`config.mk`:
```
export PLATFORM = ihp-sg13g2
export DESIGN_NAME = mem_stage
export DESIGN_NICKNAME = d
export VERILOG_FILES = /design/src/rtl/mem_stage.sv
export SDC_FILE = /design/constraint.sdc
export NUM_CORES = 1
export LEC_CHECK = 0
export BUFFER_PORTS_ARGS = -buffer_cell sg13g2_buf_2
export CORE_MARGIN = 18
export CORE_UTILIZATION = 30
export DETAILED_ROUTE_END_ITERATION = 7
export PLACE_DENSITY_LB_ADDON = 0.2
export SETUP_SLACK_MARGIN = 0.4
export SYNTH_ARGS = -nofsm -noshare
export SYNTH_HDL_FRONTEND = slang
export SYNTH_SLANG_ARGS = --single-unit
```
`constraint.sdc`:
```
create_clock -name clk -period 2.6 [get_ports clk]
set_clock_uncertainty 0.1 [all_clocks]
set_input_delay 0.26 -clock clk [delete_from_list [all_inputs] [get_ports clk]]
set_output_delay 0.26 -clock clk [all_outputs]
set_load 0.01 [all_outputs]
```
`src/rtl/mem_stage.sv`:
```
`default_nettype none
// ============================================================================
// Module      : mem_stage
// Description : Pipeline memory stage. Drives a req/gnt/rvalid data-memory
//               port, aligns and formats load and store data, and passes
//               non-memory results straight through to writeback.
// Revision    : 1.0 - initial release
// ============================================================================
module mem_stage (
    input  logic        clk,
    input  logic        rst,
    input  logic        ex_valid_in,
    input  logic [31:0] alu_result_in,
    input  logic [31:0] store_data_in,
    input  logic [4:0]  rd_idx_in,
    input  logic        reg_we_in,
    input  logic        mem_read_in,
    input  logic        mem_write_in,
    input  logic [2:0]  funct3_in,
    output logic        dmem_req,
    output logic        dmem_we,
    output logic [31:0] dmem_addr,
    output logic [31:0] dmem_wdata,
    output logic [3:0]  dmem_be,
    input  logic        dmem_gnt,
    input  logic        dmem_rvalid,
    input  logic [31:0] dmem_rdata,
    output logic [31:0] writeback_val_out,
    output logic [4:0]  rd_idx_out,
    output logic        reg_we_out,
    output logic        stall_out,
    output logic        err_out
);

    typedef enum logic [1:0] {
        S_IDLE = 2'd0,
        S_REQ  = 2'd1,
        S_WAIT = 2'd2,
        S_DONE = 2'd3
    } state_t;

    state_t      state_q, state_d;
    logic [31:0] addr_q, addr_d;
    logic [31:0] sdata_q, sdata_d;
    logic [2:0]  funct3_q, funct3_d;
    logic [4:0]  rd_q, rd_d;
    logic        reg_we_q, reg_we_d;
    logic        is_load_q, is_load_d;
    logic [31:0] load_q, load_d;

    logic        w_mem_op;
    logic        w_illegal;
    logic        w_launch;

    function automatic logic [3:0] byte_en(input logic [1:0] size, input logic [1:0] a);
        case (size)
            2'b00:   byte_en = 4'b0001 << a;
            2'b01:   byte_en = a[1] ? 4'b1100 : 4'b0011;
            default: byte_en = 4'b1111;
        endcase
    endfunction

    function automatic logic [31:0] replicate(input logic [1:0] size, input logic [31:0] sd);
        case (size)
            2'b00:   replicate = {4{sd[7:0]}};
            2'b01:   replicate = {2{sd[15:0]}};
            default: replicate = sd;
        endcase
    endfunction

    function automatic logic [31:0] format_load(input logic [2:0] f3, input logic [1:0] a,
                                                input logic [31:0] rd);
        logic [7:0]  b;
        logic [15:0] h;
        case (a)
            2'd0:    b = rd[7:0];
            2'd1:    b = rd[15:8];
            2'd2:    b = rd[23:16];
            default: b = rd[31:24];
        endcase
        h = a[1] ? rd[31:16] : rd[15:0];
        case (f3)
            3'b000:  format_load = {{24{b[7]}}, b};
            3'b100:  format_load = {24'd0, b};
            3'b001:  format_load = {{16{h[15]}}, h};
            3'b101:  format_load = {16'd0, h};
            default: format_load = rd;
        endcase
    endfunction

    always_comb begin
        w_mem_op  = ex_valid_in & (mem_read_in | mem_write_in);
        w_illegal = mem_read_in & mem_write_in;
        case (funct3_in)
            3'b000, 3'b100: ;
            3'b001, 3'b101: w_illegal = w_illegal | alu_result_in[0];
            3'b010:         w_illegal = w_illegal | (|alu_result_in[1:0]);
            default:        w_illegal = 1'b1;
        endcase
        w_launch = (state_q == S_IDLE) & w_mem_op & ~w_illegal;
    end

    always_comb begin
        state_d   = state_q;
        addr_d    = addr_q;
        sdata_d   = sdata_q;
        funct3_d  = funct3_q;
        rd_d      = rd_q;
        reg_we_d  = reg_we_q;
        is_load_d = is_load_q;
        load_d    = load_q;

        dmem_req          = 1'b0;
        dmem_we           = 1'b0;
        dmem_be           = 4'b0000;
        writeback_val_out = 32'd0;
        rd_idx_out        = rd_q;
        reg_we_out        = 1'b0;
        stall_out         = 1'b0;
        err_out           = 1'b0;

        case (state_q)
            S_IDLE: begin
                writeback_val_out = alu_result_in;
                rd_idx_out        = rd_idx_in;
                reg_we_out        = ex_valid_in & reg_we_in & ~w_mem_op;
                stall_out         = w_launch;
                err_out           = w_mem_op & w_illegal;
                if (w_launch) begin
                    addr_d    = alu_result_in;
                    sdata_d   = store_data_in;
                    funct3_d  = funct3_in;
                    rd_d      = rd_idx_in;
                    reg_we_d  = reg_we_in;
                    is_load_d = mem_read_in;
                    state_d   = S_REQ;
                end
            end
            S_REQ: begin
                dmem_req  = 1'b1;
                dmem_we   = ~is_load_q;
                dmem_be   = byte_en(funct3_q[1:0], addr_q[1:0]);
                stall_out = 1'b1;
                // A same-cycle rvalid is deliberately ignored; data comes in WAIT
                if (dmem_gnt) begin
                    state_d = is_load_q ? S_WAIT : S_DONE;
                end
            end
            S_WAIT: begin
                stall_out = 1'b1;
                if (dmem_rvalid) begin
                    load_d  = format_load(funct3_q, addr_q[1:0], dmem_rdata);
                    state_d = S_DONE;
                end
            end
            default: begin
                writeback_val_out = is_load_q ? load_q : 32'd0;
                reg_we_out        = is_load_q & reg_we_q & (|rd_q);
                state_d           = S_IDLE;
            end
        endcase
    end

    assign dmem_addr  = {addr_q[31:2], 2'b00};
    assign dmem_wdata = replicate(funct3_q[1:0], sdata_q);

    always_ff @(posedge clk) begin
        if (rst) begin
            state_q   <= S_IDLE;
            addr_q    <= 32'd0;
            sdata_q   <= 32'd0;
            funct3_q  <= 3'd0;
            rd_q      <= 5'd0;
            reg_we_q  <= 1'b0;
            is_load_q <= 1'b0;
            load_q    <= 32'd0;
        end else begin
            state_q   <= state_d;
            addr_q    <= addr_d;
            sdata_q   <= sdata_d;
            funct3_q  <= funct3_d;
            rd_q      <= rd_d;
            reg_we_q  <= reg_we_d;
            is_load_q <= is_load_d;
            load_q    <= load_d;
        end
    end

endmodule
`default_nettype wire

```
`ihp-sg13g2_excerpts/config.mk`:
```
# Excerpt of ihp-sg13g2/config.mk
# A value set with ?= is a default, which the design's own settings replace.
export DONT_USE_CELLS += \
sg13g2_lgcp_1 \
sg13g2_sighold \
sg13g2_slgcp_1 \
sg13g2_dfrbp_2
export IO_PLACER_V ?= Metal2
export IO_PLACER_H ?= Metal3
export CORE_MARGIN ?= 17.5
export PLACE_DENSITY ?= 0.65
export MIN_ROUTING_LAYER    ?= Metal2
export MAX_ROUTING_LAYER    ?= Metal5
```
`ihp-sg13g2_excerpts/tech.lef`:
```
# Excerpt of ihp-sg13g2/lef/sg13g2_tech.lef
LAYER Metal1
  TYPE ROUTING ;
  DIRECTION HORIZONTAL ;
  PITCH 0.42 ;
  WIDTH 0.16 ;
END Metal1
LAYER Metal2
  TYPE ROUTING ;
  DIRECTION VERTICAL ;
  PITCH 0.48 ;
  WIDTH 0.20 ;
END Metal2
LAYER Metal3
  TYPE ROUTING ;
  DIRECTION HORIZONTAL ;
  PITCH 0.42 ;
  WIDTH 0.20 ;
END Metal3
LAYER Metal4
  TYPE ROUTING ;
  DIRECTION VERTICAL ;
  PITCH 0.48 ;
  WIDTH 0.20 ;
END Metal4
LAYER Metal5
  TYPE ROUTING ;
  DIRECTION HORIZONTAL ;
  PITCH 0.42 ;
  WIDTH 0.20 ;
END Metal5
# Excerpt of ihp-sg13g2/lef/sg13g2_stdcell.lef
SITE CoreSite
  CLASS CORE ;
  SIZE 0.48 BY 3.78 ;
END CoreSite
```
`ihp-sg13g2_excerpts/setRC.tcl`:
```
# Excerpt of ihp-sg13g2/setRC.tcl
# kohm/um and pF/um, for estimates until the routed wires are extracted.
set_layer_rc -layer Metal2 -resistance 2.53519E-03 -capacitance 1.69121E-04
set_layer_rc -layer Metal3 -resistance 1.54329E-03 -capacitance 1.82832E-04
set_layer_rc -layer Metal4 -resistance 6.31424E-04 -capacitance 1.66454E-04
set_layer_rc -layer Metal5 -resistance 6.84051E-04 -capacitance 8.57431E-05
set_wire_rc -signal -resistance 2.07259E-03 -capacitance 1.73072E-04
set_wire_rc -clock -resistance 2.48603E-03 -capacitance 1.44812E-04
```
`ihp-sg13g2_excerpts/cells.lib`:
```
/* Excerpt of the cell library that the flow read, with its values unchanged. It holds, for a
   selection of cell families, the type with the most total area after synthesis of run 1. Some
   cells of the worst setup path after layout of run 1 are included. Delay tables are given for some
   arcs of that path, cut to the rows and columns near its slews and loads. Of an arc's conditions,
   only those that set its delay on the path are kept. Further tables are examples, with their first
   few index points only. Everything else is left out. */
/* ihp-sg13g2/lib/sg13g2_stdcell_typ_1p20V_25C.lib */
library (sg13g2_stdcell_typ_1p20V_25C) {
  delay_model : table_lookup;
  capacitive_load_unit (1,pf);
  leakage_power_unit : "1pW";
  time_unit : "1ns";
  voltage_unit : "1V";
  nom_temperature : 25;
  nom_voltage : 1.2;
  operating_conditions (sg13g2_stdcell_typ_1p20V_25C) {
    process : 1;
    temperature : 25;
    voltage : 1.2;
  }
  lu_table_template (TIMING_DELAY_7x7ds1) {
    variable_1 : input_net_transition;
    variable_2 : total_output_net_capacitance;
  }
  power_lut_template (passive_POWER_7x1ds1) {
    variable_1 : input_transition_time;
  }
  cell (sg13g2_a21oi_1) {
    area : 9.072;
    cell_leakage_power : 114.477;
    pin (Y) {
      direction : "output";
      function : "!((A1*A2)+B1)";
      max_capacitance : 0.3;
    }
    pin (A1) {
      direction : "input";
      capacitance : 0.00301392;
    }
    pin (A2) {
      direction : "input";
      capacitance : 0.00304949;
    }
    pin (B1) {
      direction : "input";
      capacitance : 0.00287829;
    }
  }
  cell (sg13g2_buf_1) {
    area : 7.2576;
    pin (X) {
      direction : "output";
      function : "A";
      max_capacitance : 0.3;
      timing () {
        related_pin : "A";
        timing_sense : positive_unate;
        timing_type : combinational;
        cell_rise (TIMING_DELAY_7x7ds1) {
          index_1 ("0.0186, 0.0966, 0.174");
          index_2 ("0.0648, 0.108");
          values ( \
            "0.230819, 0.350969", \
            "0.26469, 0.385024", \
            "0.286279, 0.406452" \
          );
        }
        cell_fall (TIMING_DELAY_7x7ds1) {
          index_1 ("0.0966, 0.174, 0.3294");
          index_2 ("0.0234, 0.039");
          values ( \
            "0.142136, 0.177085", \
            "0.163464, 0.198522", \
            "0.194589, 0.229552" \
          );
        }
      }
    }
    pin (A) {
      direction : "input";
      capacitance : 0.00226339;
    }
  }
  cell (sg13g2_buf_2) {
    area : 9.072;
    pin (X) {
      direction : "output";
      function : "A";
      max_capacitance : 0.6;
      timing () {
        related_pin : "A";
        timing_sense : positive_unate;
        timing_type : combinational;
        cell_fall (TIMING_DELAY_7x7ds1) {
          index_1 ("0.0186, 0.0966, 0.174");
          index_2 ("0.001, 0.0468, 0.078");
          values ( \
            "0.0610477, 0.122568, 0.157706", \
            "0.0973287, 0.160149, 0.195372", \
            "0.121182, 0.185907, 0.221283" \
          );
        }
      }
    }
    pin (A) {
      direction : "input";
      capacitance : 0.00261926;
    }
  }
  cell (sg13g2_dfrbpq_1) {
    area : 48.9888;
    cell_leakage_power : 510.516;
    pin (Q) {
      direction : "output";
      function : "IQ";
      max_capacitance : 0.3;
      timing () {
        related_pin : "CLK";
        timing_sense : non_unate;
        timing_type : rising_edge;
        cell_fall (TIMING_DELAY_7x7ds1) {
          index_1 ("0.0186, 0.0966");
          index_2 ("0.039, 0.0648");
          values ( \
            "0.243731, 0.300859", \
            "0.281603, 0.338701" \
          );
        }
      }
    }
    pin (CLK) {
      direction : "input";
      capacitance : 0.00276968;
      internal_power () {
        rise_power (passive_POWER_7x1ds1) {
          index_1 ("0.0186, 0.0966");
          values ( \
            "0.0110468, 0.0106605" \
          );
        }
      }
    }
    pin (D) {
      direction : "input";
      capacitance : 0.00141962;
    }
    pin (RESET_B) {
      direction : "input";
      capacitance : 0.00508666;
    }
    ff (IQ,IQN) {
      clear : "RESET_B'";
      clocked_on : "CLK";
      next_state : "D";
    }
  }
  cell (sg13g2_mux2_1) {
    area : 18.144;
    pin (X) {
      direction : "output";
      function : "(!S*A0)+(S*A1)";
      max_capacitance : 0.3;
      timing () {
        related_pin : "S";
        timing_sense : negative_unate;
        timing_type : combinational;
        when : "(A0 * !A1)";
        cell_fall (TIMING_DELAY_7x7ds1) {
          index_1 ("0.174, 0.3294");
          index_2 ("0.001, 0.0234");
          values ( \
            "0.193266, 0.259153", \
            "0.223782, 0.289763" \
          );
        }
      }
    }
    pin (A0) {
      direction : "input";
      capacitance : 0.00278055;
    }
    pin (A1) {
      direction : "input";
      capacitance : 0.00288461;
    }
    pin (S) {
      direction : "input";
      capacitance : 0.00505031;
    }
  }
  cell (sg13g2_nand3_1) {
    area : 9.072;
    cell_leakage_power : 87.1848;
    pin (Y) {
      direction : "output";
      function : "!(A*B*C)";
      max_capacitance : 0.3;
    }
    pin (A) {
      direction : "input";
      capacitance : 0.00287977;
    }
    pin (B) {
      direction : "input";
      capacitance : 0.00300949;
    }
    pin (C) {
      direction : "input";
      capacitance : 0.00297917;
    }
  }
  cell (sg13g2_nor2_2) {
    area : 10.8864;
    pin (Y) {
      direction : "output";
      function : "!(A+B)";
      max_capacitance : 0.3;
      timing () {
        related_pin : "B";
        timing_sense : negative_unate;
        timing_type : combinational;
        cell_rise (TIMING_DELAY_7x7ds1) {
          index_1 ("0.0966, 0.174");
          index_2 ("0.001, 0.0234");
          values ( \
            "0.0515849, 0.133242", \
            "0.062146, 0.161613" \
          );
        }
      }
    }
    pin (A) {
      direction : "input";
      capacitance : 0.00580332;
    }
    pin (B) {
      direction : "input";
      capacitance : 0.00560432;
    }
  }
  cell (sg13g2_o21ai_1) {
    area : 9.072;
    cell_leakage_power : 126.64;
    pin (Y) {
      direction : "output";
      function : "!((A1+A2)*B1)";
      max_capacitance : 0.3;
    }
    pin (A1) {
      direction : "input";
      capacitance : 0.00337155;
    }
    pin (A2) {
      direction : "input";
      capacitance : 0.0033406;
    }
    pin (B1) {
      direction : "input";
      capacitance : 0.00320963;
    }
  }
}
```
* Word level (Yosys, flattened, before mapping)
Index checks and enable logic that the tools add are counted. W data, S select, Z words.
Word-level totals: output and inout port bits 110, bits in registers 108
Cells by class: shift operators 1, equal/unequal tests 15, bitwise logic cells 15, reductions and logical operators 13, muxes and demuxes 21
Operator list (number):
- $pmux W32 S2 | 2
- $pmux W32 S4 | 1
- $mux W32 | 1
- $pmux W8 S3 | 1
- $mux W16 | 1
- $eq A3 B3 Y1 const B | 4
- $and A1 B1 Y1 | 9
- $mux W4 | 2
- $pmux W4 S2 | 1
- $reduce_or A2 Y1 | 4
- $eq A2 B1 Y1 const B | 3
- $eq A3 B1 Y1 const B | 2
- $logic_not A2 Y1 | 3
- $logic_not A3 Y1 | 2
- $mux W2 | 3
- $ne A2 B2 Y1 const B | 3
- $pmux W2 S3 | 1
- $mux W5 | 1
- $reduce_or A5 Y1 | 1
- $eq A2 B2 Y1 const B | 2
- $mux W1 | 4
- $pmux W1 S2 | 2
- $reduce_and A2 Y1 | 2
- $shl A1 B2 Y4 const A | 1
- other kinds (5) | 9

* Longest topological paths before layout
Gate-level depths: netlist of run 1.
word-level depth 7, mapped depth 8, mapped depth without buffers 4

* Worst setup path after synthesis of run 1
No wires, ideal clock.
kind input to output, start input port alu_result_in[0], end output port err_out, required time 2.240 ns, data arrival time 0.870 ns, buffers on the path 2, path slack 1.370 ns, cell stages on the path 6, cell sequence nor4_2 > nor2_2 > buf_4 > buf_2 > o21ai_1 > a21oi_1
On the way: cells in the longest elaborated chain, start to end 5, elaborated cells on any way between the ends 6
RTL lines:
- start: declaration | RTL line 13 | input logic [31:0] alu_result_in,
- $reduce_or A2 Y1 | RTL line 97 | 3'b010: w_illegal = w_illegal | (|alu_result_in[1:0]);
- $or A1 B1 Y1 | RTL line 97
- $pmux W1 S3 (*) | RTL line 94 | case (funct3_in)
- $and A1 B1 Y1 (*) | RTL line 128 | err_out = w_mem_op & w_illegal;
- $mux W1 (*) | RTL line 122 | case (state_q)
- end: declaration | RTL line 32 | output logic err_out
Mark *: on every way between the ends. The rest lies on a longest branch, timed or not.

* Final worst setup path of run 1
start register funct3_q[1], end output port dmem_wdata[13]
On the way: cells in the longest elaborated chain, start to end 2, elaborated cells on any way between the ends 3
RTL lines:
- start: declaration | RTL line 45 | logic [2:0] funct3_q, funct3_d;
- start signal: assignment | RTL line 181 | funct3_q <= funct3_d;
- $eq A2 B1 Y1 / $logic_not A2 Y1 (equally long branches) | RTL line 64 | case (size)
- $pmux W32 S2 (*) | RTL line 64
- end: declaration | RTL line 23 | output logic [31:0] dmem_wdata,
Marked as above.

* Use of the excerpt's cells after synthesis of run 1
Instances and area:
- dfrbpq_1 | number 108, total area 5290.8 µm²
- a21oi_1 | number 92, total area 834.6 µm²
- o21ai_1 | number 91, total area 825.6 µm²
- nand3_1 | number 78, total area 707.6 µm²
- mux2_1 | number 28, total area 508.0 µm²
- buf_1 | number 69, total area 500.8 µm²
- buf_2 | number 24, total area 217.7 µm²
- nor2_2 | number 3, total area 32.7 µm²
- other types (23) | number 283, total area 3006.6 µm²
- all cells | number 776, total area 11924.4 µm²

* Cell delays on the worst setup path of the routed design of run 1
With extracted wires. A load is pins plus wire; the timer also models wire resistance, so a delay can differ from the table's value at that load.
Start of the path: kind register to output, clock arrival at the launching flip-flop 0.3018 ns
Arcs:
- dfrbpq_1 | arc CLK to Q, edges rise to fall, input wire delay 0.0000 ns, input transition 0.0314 ns, load 0.0437 pF, cell delay 0.2599 ns, output arrival 0.5617 ns
- buf_1 | arc A to X, edges fall to fall, input wire delay 0.0004 ns, input transition 0.1386 ns, load 0.0365 pF, cell delay 0.1827 ns, output arrival 0.7447 ns
- nor2_2 | arc B to Y, edges fall to rise, input wire delay 0.0005 ns, input transition 0.1188 ns, load 0.0213 pF, cell delay 0.1331 ns, output arrival 0.8784 ns
- buf_1 | arc A to X, edges rise to rise, input wire delay 0.0002 ns, input transition 0.1170 ns, load 0.0660 pF, cell delay 0.2719 ns, output arrival 1.1504 ns
- mux2_1 | arc S to X, edges rise to fall, input wire delay 0.0014 ns, input transition 0.2727 ns, load 0.0138 pF, cell delay 0.2502 ns, output arrival 1.4021 ns
- buf_2 | arc A to X, edges fall to fall, input wire delay 0.0003 ns, input transition 0.0665 ns, load 0.0134 pF, cell delay 0.1002 ns, output arrival 1.5025 ns
At the end point: data arrival time 1.5026 ns, required time 2.2400 ns, path slack 0.7374 ns

==> impl_metrics.csv, run 1 <==
group,metric,value,unit
synth,synth_commonest_cells,"dfrbpq_1, a21oi_1, o21ai_1",
timing,slew_violations,0,
route,vias,6386,
route,detail-route-antenna-nets,0,
die,rows,52,
min_path,holdCritPathClass,"in2reg",
route,wl_metal3,17.1,mm
placement,place.port_buffers,219,
synth,synth-seq-cells,108,
die,die_w,235,um
timing,worstMarginPinSlew,0.526,ns
cells_and_area,final_layout_size_suffix_gt1_share,22.1,%
die,core,0.0391,mm2
global_routing,grtUsagemetal2,18.7,%
power,switchingPower,0.000850,W
clock_network,ctsLongestPathBuffers,2,
global_routing,antenna_found_initial,0,
power,ir_drop,0.00567,V
critical_path,reg2reg_depth,8,
timing,period_needed,1.86,ns
timing,fmax,537,MHz
global_routing,gr-usage-all-layers,8.22,%
clock_network,cts.sinks,108,
critical_path,required,2.24,ns
clock_network,clk_pin_slew,0.03,ns
power,p_per_area,288,mW/mm2
clock_network,root_buffer,"buf_8",
clock_network,numCtsBuffers,17,
synth,yosysTopAreaCellShare,44.4,%
cells_and_area,finalNetCount,1221,
die,die_y,235,um
run_status,run_status,"complete, but fails checks",
route,drt_iter0_drc,377,
global_routing,grt_pass1_wl,50.7,mm
global_routing,grt-busiest-layer,"Metal2",
timing,drv_fanout,1,
run_status,violations,"fanout limit",
synth,yosys.cell_types.count,31,
synth,syn_inst,776,
clock_network,clk_latency,0.30,ns
critical_path,critPathMaxFanout,8,
power,p_clk_share,33.0,%
route,wl_metal4,605,um
timing,rsz0062_at_grt,"false",
clock_network,ctsHtreeMaxLevel,4,
global_routing,grt_use_metal3,14.6,%
clock_network,cts_repair_resize_count,0,
synth,synth-seq-area-share,44.4,%
die,taps,0,
die,io_pins,222,
route,vias_per_cell,5.75,
cells_and_area,diodes,0,
placement,gp_congestion,0.545,
critical_path,critPathKind,"reg2out",
timing,setup_tns,0,ns
power,p_seq_share,54.5,%
power,combPwrFrac,12.5,%
synth,syn-cell-area,0.0119,mm2
timing,fin_hold_ws,0.0321,ns
placement,dp_hpwl,28.9,mm
synth,yosys.area.top_type,"dfrbpq_1",
timing,finalCritPeriodShare,71.6,%
critical_path,worst_setup_path_end_kind,"primary output",
global_routing,overflow,0,
clock_network,cts_tree,"done",
synth,synth-main-ff-cell,"dfrbpq_1",
route,wl_per_cell,31.1,um
power,p_int,0.00347,W
power,p_sw_share,19.7,%
synth,yosys_warnings,1,
global_routing,grt_max_degree,17,
timing,relSlewSlack,79.0,%
critical_path,arrival,1.50,ns
critical_path,cp-start-kind,"flip-flop",
route,dr.pass1.iters,5,
global_routing,use_metal4,0,%
synth,syn_avg_cell_area,15.4,um2
power,leakagePower,1560,nW
synth,synthTopCellsByArea,"dfrbpq_1, a21oi_1, o21ai_1, nand3_1, a221oi_1",
die,die_area,0.0554,mm2
timing,setup_violations,0,
global_routing,grt_pass1_vias,6938,
route,wl_metal2,16.9,mm
min_path,hold_depth,3,
timing,hold_violations,0,
flow_run,drv_cap,0,
cells_and_area,syn_to_final_growth,25.9,%
synth,yosysMostFrequentCell,"dfrbpq_1",
route,drc,0,
route,routed_wl,34.6,mm
die,initial_core_util,30.5,%
## per-layer routing
| metal | share of wire, % | up-vias |
|---|---|---|
| Metal1 | - | 3347 |
| Metal4 | 1.8 | 3 |
| Metal5 | 0.067 | - |
| Metal2 | 49 | 2933 |
| Metal3 | 49 | 103 |
## registers in the layout (all words and copies together), names as in the netlist
signal     flops
load_q        32
is_load_q      1
sdata_q       32
state_q        2
addr_q        32
reg_we_q       1
funct3_q       3
rd_q           5
## cells by family (layout without fill, tap and decap cells)
family | count (synthesis) | in the layout | share of synthesized area (%)
xor gates and xnor gates | 1 | 1 | 0.122
and+or+nand+nor | 165 | 165 | 12.2
DFF | 108 | 108 | 44.4
other | 2 | 110 | 0.122
muxes | 32 | 32 | 5.54
buffers and inverters | 192 | 419 | 14.0
AOI/OAI and AO/OA | 276 | 276 | 23.7
## cells in the final DEF (no fill, tap or decap), types with 2 or more instances in the layout
cell type,Yosys,final
a21o_1,11,11
a21oi_1,92,92
a221oi_1,36,36
a22oi_1,45,45
and2_1,6,6
buf_1,69,103
buf_16,0,16
buf_2,24,221
dfrbpq_1,108,108
dlygate4sd3_1,0,4
inv_1,70,74
mux2_1,28,28
mux4_1,4,4
nand2_1,38,38
nand2b_1,4,4
nand3_1,78,78
nor2_1,5,5
nor2_2,3,3
nor2b_1,24,24
o21ai_1,91,91
tiehi,1,108
tielo,1,2
## power groups by stage
stage,Combinational [W],Sequential (W),Clock (W)
2_1_floorplan,0.000343,0.00236,0
4_1_cts,0.000543,0.00235,0.00146
3_3_place_gp,0.000536,0.00238,0
3_5_place_dp,0.000537,0.00238,0
5_1_grt,0.000599,0.00236,0.00152
6_report,0.000540,0.00235,0.00143
## worst paths after layout
kind,start,to,slack (ns)
worst max register to register,state_q[0]$_SDFFE_PP0P_,sdata_q[19]$_SDFFE_PP0P_,0.83
worst min-delay path,store_data_in[20],sdata_q[20]$_SDFFE_PP0P_,0.03
worst min register to register,addr_q[24]$_SDFFE_PP0P_,addr_q[24]$_SDFFE_PP0P_,0.21
worst max-delay path,funct3_q[1]$_SDFFE_PP0P_,dmem_wdata[13],0.74
## layout make-up
cell class                 instances  area [um2]
clock buffer                      17         749
clock inverter                     4        21.8
fill                            2561       24000
inverter                          70         381
multi-input combinational        474        4960
sequential                       108        5290
tie                              110         798
timing repair buffer             328        2820
## per-stage QoR
stage / utilization [%] / area, um2 / std cells / power (W) / worst slack (ns)
floorplan: - / 12700 / 884 / 0.00270 / 1.37
global placement: 36.3 / 14200 / 1086 / 0.00291 / 0.885
detailed placement: 36.3 / 14200 / 1086 / 0.00291 / 0.851
CTS: 38.4 / 15000 / 1111 / 0.00436 / 0.718
global route: 38.4 / 15000 / 1111 / 0.00448 / 0.624
finish: 38.4 / 15000 / 1111 / 0.00432 / 0.737
## worst max-delay path, cell delays in order (launching register included)
cell,delay [ns]
dfrbpq_1,0.26
buf_1,0.18
nor2_2,0.13
buf_1,0.27
mux2_1,0.25
buf_2,0.10
## timing repair
item                                   CTS  global route
hold buffers                             4             0
endpoints found under the hold margin    4             0
setup buffers                            0             0
Power figures use the tool's default switching activity.
==> run 2: changes to the inputs <==
Clock period 2.6 ns to 1.5 ns, I/O delays scaled along.
==> run 2 against run 1 <==
  * The run still ends with fanout limit unresolved
  * Clock power increased by 75%
  * Hold slack got worse by 0.0084 ns
  * Critical path depth increased by 2
  * Via count increased by 11%
  * Die area unchanged
  * First-iteration DRC count decreased by 5.0%
  * Register-to-register slack got worse by 0.67 ns
  * Cell count increased by 16%
  * Utilization increased by 12 points
  * Final area increased by 30%
==> impl_metrics.csv, run 2 (same netlist as run 1, synthesis figures left out) <==
group,metric,value,unit
cells_and_area,finalNetCount,1398,
timing,hold_violations,0,
placement,dp_hpwl,29.3,mm
power,ir_drop,0.0131,V
route,routed_wl,37.8,mm
critical_path,cp-start-kind,"flip-flop",
power,leakagePower,1390,nW
die,die_area,0.0554,mm2
route,dr.pass1.iters,4,
die,initial_core_util,30.5,%
die,io_pins,222,
global_routing,grt_pass1_wl,55.1,mm
route,vias_per_cell,5.50,
clock_network,numCtsBuffers,17,
global_routing,antenna_found_initial,0,
critical_path,worst_setup_path_end_kind,"primary output",
critical_path,crit_path_max_incr_delay,0.21,ns
cells_and_area,final_cell_mix,"buf_2, tiehi, dfrbpq_1",
critical_path,critPathKind,"reg2out",
timing,slew_violations,0,
placement,place.port_buffers,219,
clock_network,clk_latency,0.30,ns
critical_path,required,1.25,ns
timing,finalCritPeriodShare,93.8,%
flow_run,drv_cap,0,
power,p_per_area,418,mW/mm2
timing,fmax,711,MHz
clock_network,cts_tree,"done",
die,rows,52,
timing,drv_fanout,1,
timing,setup_tns,0,ns
cells_and_area,biggestRegsByFlops,"addr_q: 32 flops, load_q: 32 flops, sdata_q: 32 flops",
cells_and_area,diodes,0,
run_status,run_status,"complete, but fails checks",
die,die_w,235,um
timing,worstMarginPinSlew,0.249,ns
cells_and_area,syn_to_final_growth,64.0,%
route,wl_per_cell,29.4,um
route,drc,0,
cells_and_area,layout_commonest_cell,"buf_2",
global_routing,grt_max_degree,17,
clock_network,cts.sinks,108,
route,drt_iter0_drc,358,
global_routing,gr-usage-all-layers,8.86,%
global_routing,overflow,0,
clock_network,ctsHtreeMaxLevel,4,
timing,rsz0062_at_grt,"true",
route,vias,7080,
critical_path,crit_path_frequent_cell,"buf_8",
clock_network,root_buffer,"buf_8",
run_status,violations,"fanout limit",
critical_path,arrival,1.16,ns
die,die_y,235,um
die,core,0.0391,mm2
timing,relSlewSlack,90.1,%
timing,period_needed,1.41,ns
clock_network,ctsLongestPathBuffers,2,
global_routing,grt_pass1_vias,7593,
die,taps,0,
critical_path,cp_slowest_cell,"dfrbpq_2",
cells_and_area,final_layout_size_suffix_gt1_share,31.1,%
cells_and_area,stdcell_area,0.0196,mm2
critical_path,path_cells,"and3_2 > buf_16 > buf_8 > buf_8 > a22oi_1 > inv_1 > buf_2",
clock_network,clk_pin_slew,0.03,ns
timing,setup_violations,0,
critical_path,critPathMaxFanout,6,
placement,post_dp_cell_area,0.0145,mm2
min_path,holdCritPathClass,"in2reg",
placement,gp_congestion,0.542,
route,detail-route-antenna-nets,0,
[run 2: cell count changes in the layout (fill, tap and decap cells not counted), sizes merged]
| cell | change |
|---|---|
| buf | +86 |
| dlygate4sd3 | +91 |
[run 2: final timing paths]
check	startpoint	to	slack [ns]	cells after the start
max reg2reg	state_q[0]$_SDFFE_PP0P_	addr_q[30]$_SDFFE_PP0P_	0.16	10
min	dmem_rdata[2]	load_q[2]$_SDFFE_PP0P_	0.02	3
min reg2reg	addr_q[7]$_SDFFE_PP0P_	addr_q[7]$_SDFFE_PP0P_	0.20	2
max	state_q[0]$_SDFFE_PP0P_	writeback_val_out[23]	0.09	7
[run 2: cell type report]
class	instances	area [um2]
clock buffer	17	749
sequential	108	5310
tie	110	798
inverter	70	386
fill	2292	19500
clock inverter	4	21.8
timing repair buffer	505	7200
multi-input combinational	474	5100
[run 2: layer usage]
| metal | vias to the layer above | routed length [um] | global-route usage [%] | part of all wire [%] |
|---|---|---|---|---|
| Metal1 | 3715 | - | - | - |
| Metal2 | 3264 | 19400 | 20.8 | 51 |
| Metal3 | 101 | 17500 | 15.1 | 46 |
| Metal4 | 0 | 861 | 0.0866 | 2.3 |
| Metal5 | - | 0 | 0 | 0 |
[run 2: timing repair]
action	CTS	global route
setup buffers	33	29
pin swaps	37	145
resized for setup	120	158
endpoints found under the setup margin	177	175
hold buffers	95	0
endpoints found under the hold margin	94	0
[run 2: stage by stage]
step           std cells  hold WS (ns)  setup WS (ns)  utilization (%)  power, W
2_1_floorplan        884         0.159          0.424                -   0.00469
3_3_place_gp        1110         0.196          0.113             37.1   0.00509
3_5_place_dp        1110         0.199          0.119             37.1   0.00509
4_1_cts             1259       0.00359          0.105             45.3   0.00789
5_1_grt             1288        0.0129         0.0348             50.1   0.00847
6_report            1288        0.0237         0.0928             50.1   0.00819
[run 2: where the power goes]
group / switching [W] / total (W) / internal [W]
sequential: 0.0000515 / 0.00409 / 0.00403
combinational: 0.000674 / 0.00160 / 0.000923
clock: 0.000895 / 0.00250 / 0.00161
[run 2: worst max-delay path, delay by kind of cell, from the launching register on]
kind	cells	cell delay [ns]
AOI/OAI and AO/OA	1	0.08
DFF	1	0.21
buffers and inverters	5	0.38
and+or+nand+nor	1	0.18
==> run 3: changes to the inputs <==
Settings changed: SETUP_SLACK_MARGIN 0.4 to 0.3.
Clock period 1.5 ns to 1.8 ns, I/O delays scaled along.
==> run 3 against run 2 <==
  * The flow still finishes with violations (fanout limit)
  * First-iteration DRC count fell by 11%
  * Clock power fell by 17%
  * Die area did not move
  * Final area fell by 14%
  * Total power fell by 22%
  * Sequential cell count did not move
  * Setup slack improved by 0.27 ns
  * Routed wire length fell by 4.9%
  * Cell count fell by 4.9%
  * Non-clock buffer count fell by 63
  * Critical path depth fell by 2
  * Via count fell by 3.4%
  * Critical endpoint is now dmem_be[1]
  * Largest cell class is now sequential cells
==> impl_metrics.csv, run 3 (same netlist as run 1, synthesis figures left out) <==
group,metric,value,unit
route,detail-route-antenna-nets,0,
power,switchingPower,0.00126,W
die,rows,52,
critical_path,crit_path_max_incr_delay,0.21,ns
placement,dp_hpwl,28.9,mm
critical_path,required,1.52,ns
die,core,0.0391,mm2
global_routing,use_metal4,0.0157,%
route,drt_iter0_drc,317,
route,routed_wl,36.0,mm
clock_network,root_buffer,"buf_8",
placement,pre_cts_ws,0.365,ns
clock_network,ctsLongestPathBuffers,2,
route,vias,6839,
clock_network,numCtsBuffers,17,
placement,gp_congestion,0.538,
power,leakagePower,1490,nW
timing,setup_tns,0,ns
min_path,min-delay-start,"dmem_rdata[6]",
timing,setup_slack,0.361,ns
clock_network,cts_tree,"done",
timing,drv_fanout,1,
timing,hold_violations,0,
power,ir_drop,0.00947,V
timing,finalCritPeriodShare,80.0,%
cells_and_area,nFillCells,2451,
global_routing,grt_use_metal3,14.5,%
timing,relSlewSlack,85.9,%
die,die_y,235,um
critical_path,cp-startpoint,"funct3_q[0]$_SDFFE_PP0P_",
critical_path,critPathMaxFanout,7,
run_status,violations,"fanout limit",
power,p_seq_share,53.0,%
route,wl_per_cell,29.4,um
global_routing,grtUsagemetal2,20.3,%
timing,period_needed,1.44,ns
global_routing,grt-busiest-layer,"Metal2",
global_routing,overflow,0,
timing,setup_violations,0,
clock_network,cts.sinks,108,
cells_and_area,syn_to_final_growth,41.7,%
die,taps,0,
global_routing,gr-usage-all-layers,8.56,%
cells_and_area,finalNetCount,1335,
cells_and_area,final_cell_mix,"buf_2, tiehi, dfrbpq_1",
run_status,run_status,"complete, but fails checks",
cells_and_area,diodes,0,
global_routing,grt_max_degree,17,
critical_path,cp-start-kind,"flip-flop",
critical_path,worst_setup_path_end_kind,"primary output",
clock_network,ctsHtreeMaxLevel,4,
die,die_w,235,um
placement,place.port_buffers,219,
timing,fmax,695,MHz
global_routing,antenna_found_initial,0,
cells_and_area,final_layout_size_suffix_gt1_share,23.5,%
power,p_clk_share,32.2,%
min_path,holdCritPathClass,"in2reg",
global_routing,grt_pass1_vias,7296,
critical_path,reg2reg_from,"state_q[1]$_SDFFE_PP0P_",
route,dr.pass1.iters,6,
flow_run,drv_cap,0,
critical_path,arrival,1.16,ns
route,vias_per_cell,5.58,
clock_network,clk_latency,0.30,ns
power,combPwrFrac,14.8,%
power,p_per_area,380,mW/mm2
cells_and_area,layout_commonest_cell,"buf_2",
cells_and_area,biggestRegsByFlops,"addr_q: 32 flops, load_q: 32 flops, sdata_q: 32 flops",
timing,slew_violations,0,
critical_path,path_cells,"buf_2 > nor2_1 > o21ai_1 > and2_1 > buf_2",
die,io_pins,222,
die,die_area,0.0554,mm2
timing,rsz0062_at_grt,"true",
power,p_int,0.00516,W
clock_network,clk_pin_slew,0.03,ns
critical_path,cp_slowest_cell,"dfrbpq_1",
global_routing,grt_pass1_wl,53.1,mm
die,initial_core_util,30.5,%
critical_path,crit_path_frequent_cell,"buf_2",
power,p_sw_share,19.6,%
cells_and_area,multiInputGateArea,0.00497,mm2
cells_and_area,seqCellArea,0.00530,mm2
timing,worstMarginPinSlew,0.354,ns
critical_path,critPathKind,"reg2out",
route,drc,0,
[run 3: cell types whose count changed in the layout (fill, tap and decap cells not counted), sizes merged]
cell,before,now
buf,427,368
dlygate4sd3,95,91
[run 3: area by class of cell]
type	count	share of cell area [%]
Inverter	70	2.26
Clock buffer	17	4.44
Tie cell	110	4.73
Clock inverter	4	0.129
Timing Repair Buffer	442	27.7
Multi-Input combinational cell	474	29.4
Sequential cell	108	31.4
[run 3: path summary, 6_finish.rpt]
kind / slack [ns] / cells after the start / end
min reg2reg: 0.21 / 2 / sdata_q[30]$_SDFFE_PP0P_
max: 0.36 / 5 / dmem_be[1]
max reg2reg: 0.43 / 8 / addr_q[4]$_SDFFE_PP0P_
min: 0.02 / 3 / load_q[6]$_SDFFE_PP0P_
[run 3: metal layers]
metal,up-vias,share of wire [%],routed length [um]
Metal5,-,0,0
Metal4,0,1.7,611
Metal3,93,47,17000
Metal2,3176,51,18300
Metal1,3570,-,-
[run 3: metrics by stage]
stage / area (um2) / power (W) / utilization, % / hold slack [ns] / cells
floorplan: 12700 / 0.00391 / - / 0.182 / 884
global placement: 14400 / 0.00423 / 36.8 / 0.195 / 1102
detailed placement: 14400 / 0.00423 / 36.8 / 0.196 / 1102
CTS: 16700 / 0.00645 / 42.7 / 0.00686 / 1215
global route: 16900 / 0.00667 / 43.3 / 0.00396 / 1225
finish: 16900 / 0.00642 / 43.3 / 0.0230 / 1225
[run 3: power by group through the flow]
stage | clock (W) | combinational (W) | sequential (W)
6_report | 0.00207 | 0.000953 | 0.00340
5_1_grt | 0.00221 | 0.00105 | 0.00341
4_1_cts | 0.00212 | 0.000931 | 0.00340
3_5_place_dp | 0 | 0.000795 | 0.00343
3_3_place_gp | 0 | 0.000797 | 0.00343
2_1_floorplan | 0 | 0.000495 | 0.00341
[run 3: critical path, delay by kind of cell, from the launching register on]
family	cells	cell delay, ns
flops	1	0.21
buf+inv	2	0.22
simple gates	2	0.22
compound gates	1	0.21
[run 3: timing repair]
item / 4_1_cts / 5_1_grt
pin swaps: 4 / 8
endpoints found under the setup margin: 54 / 76
endpoints found under the hold margin: 88 / 2
setup buffers: 3 / 8
hold buffers: 89 / 2
gates resized for setup: 21 / 28
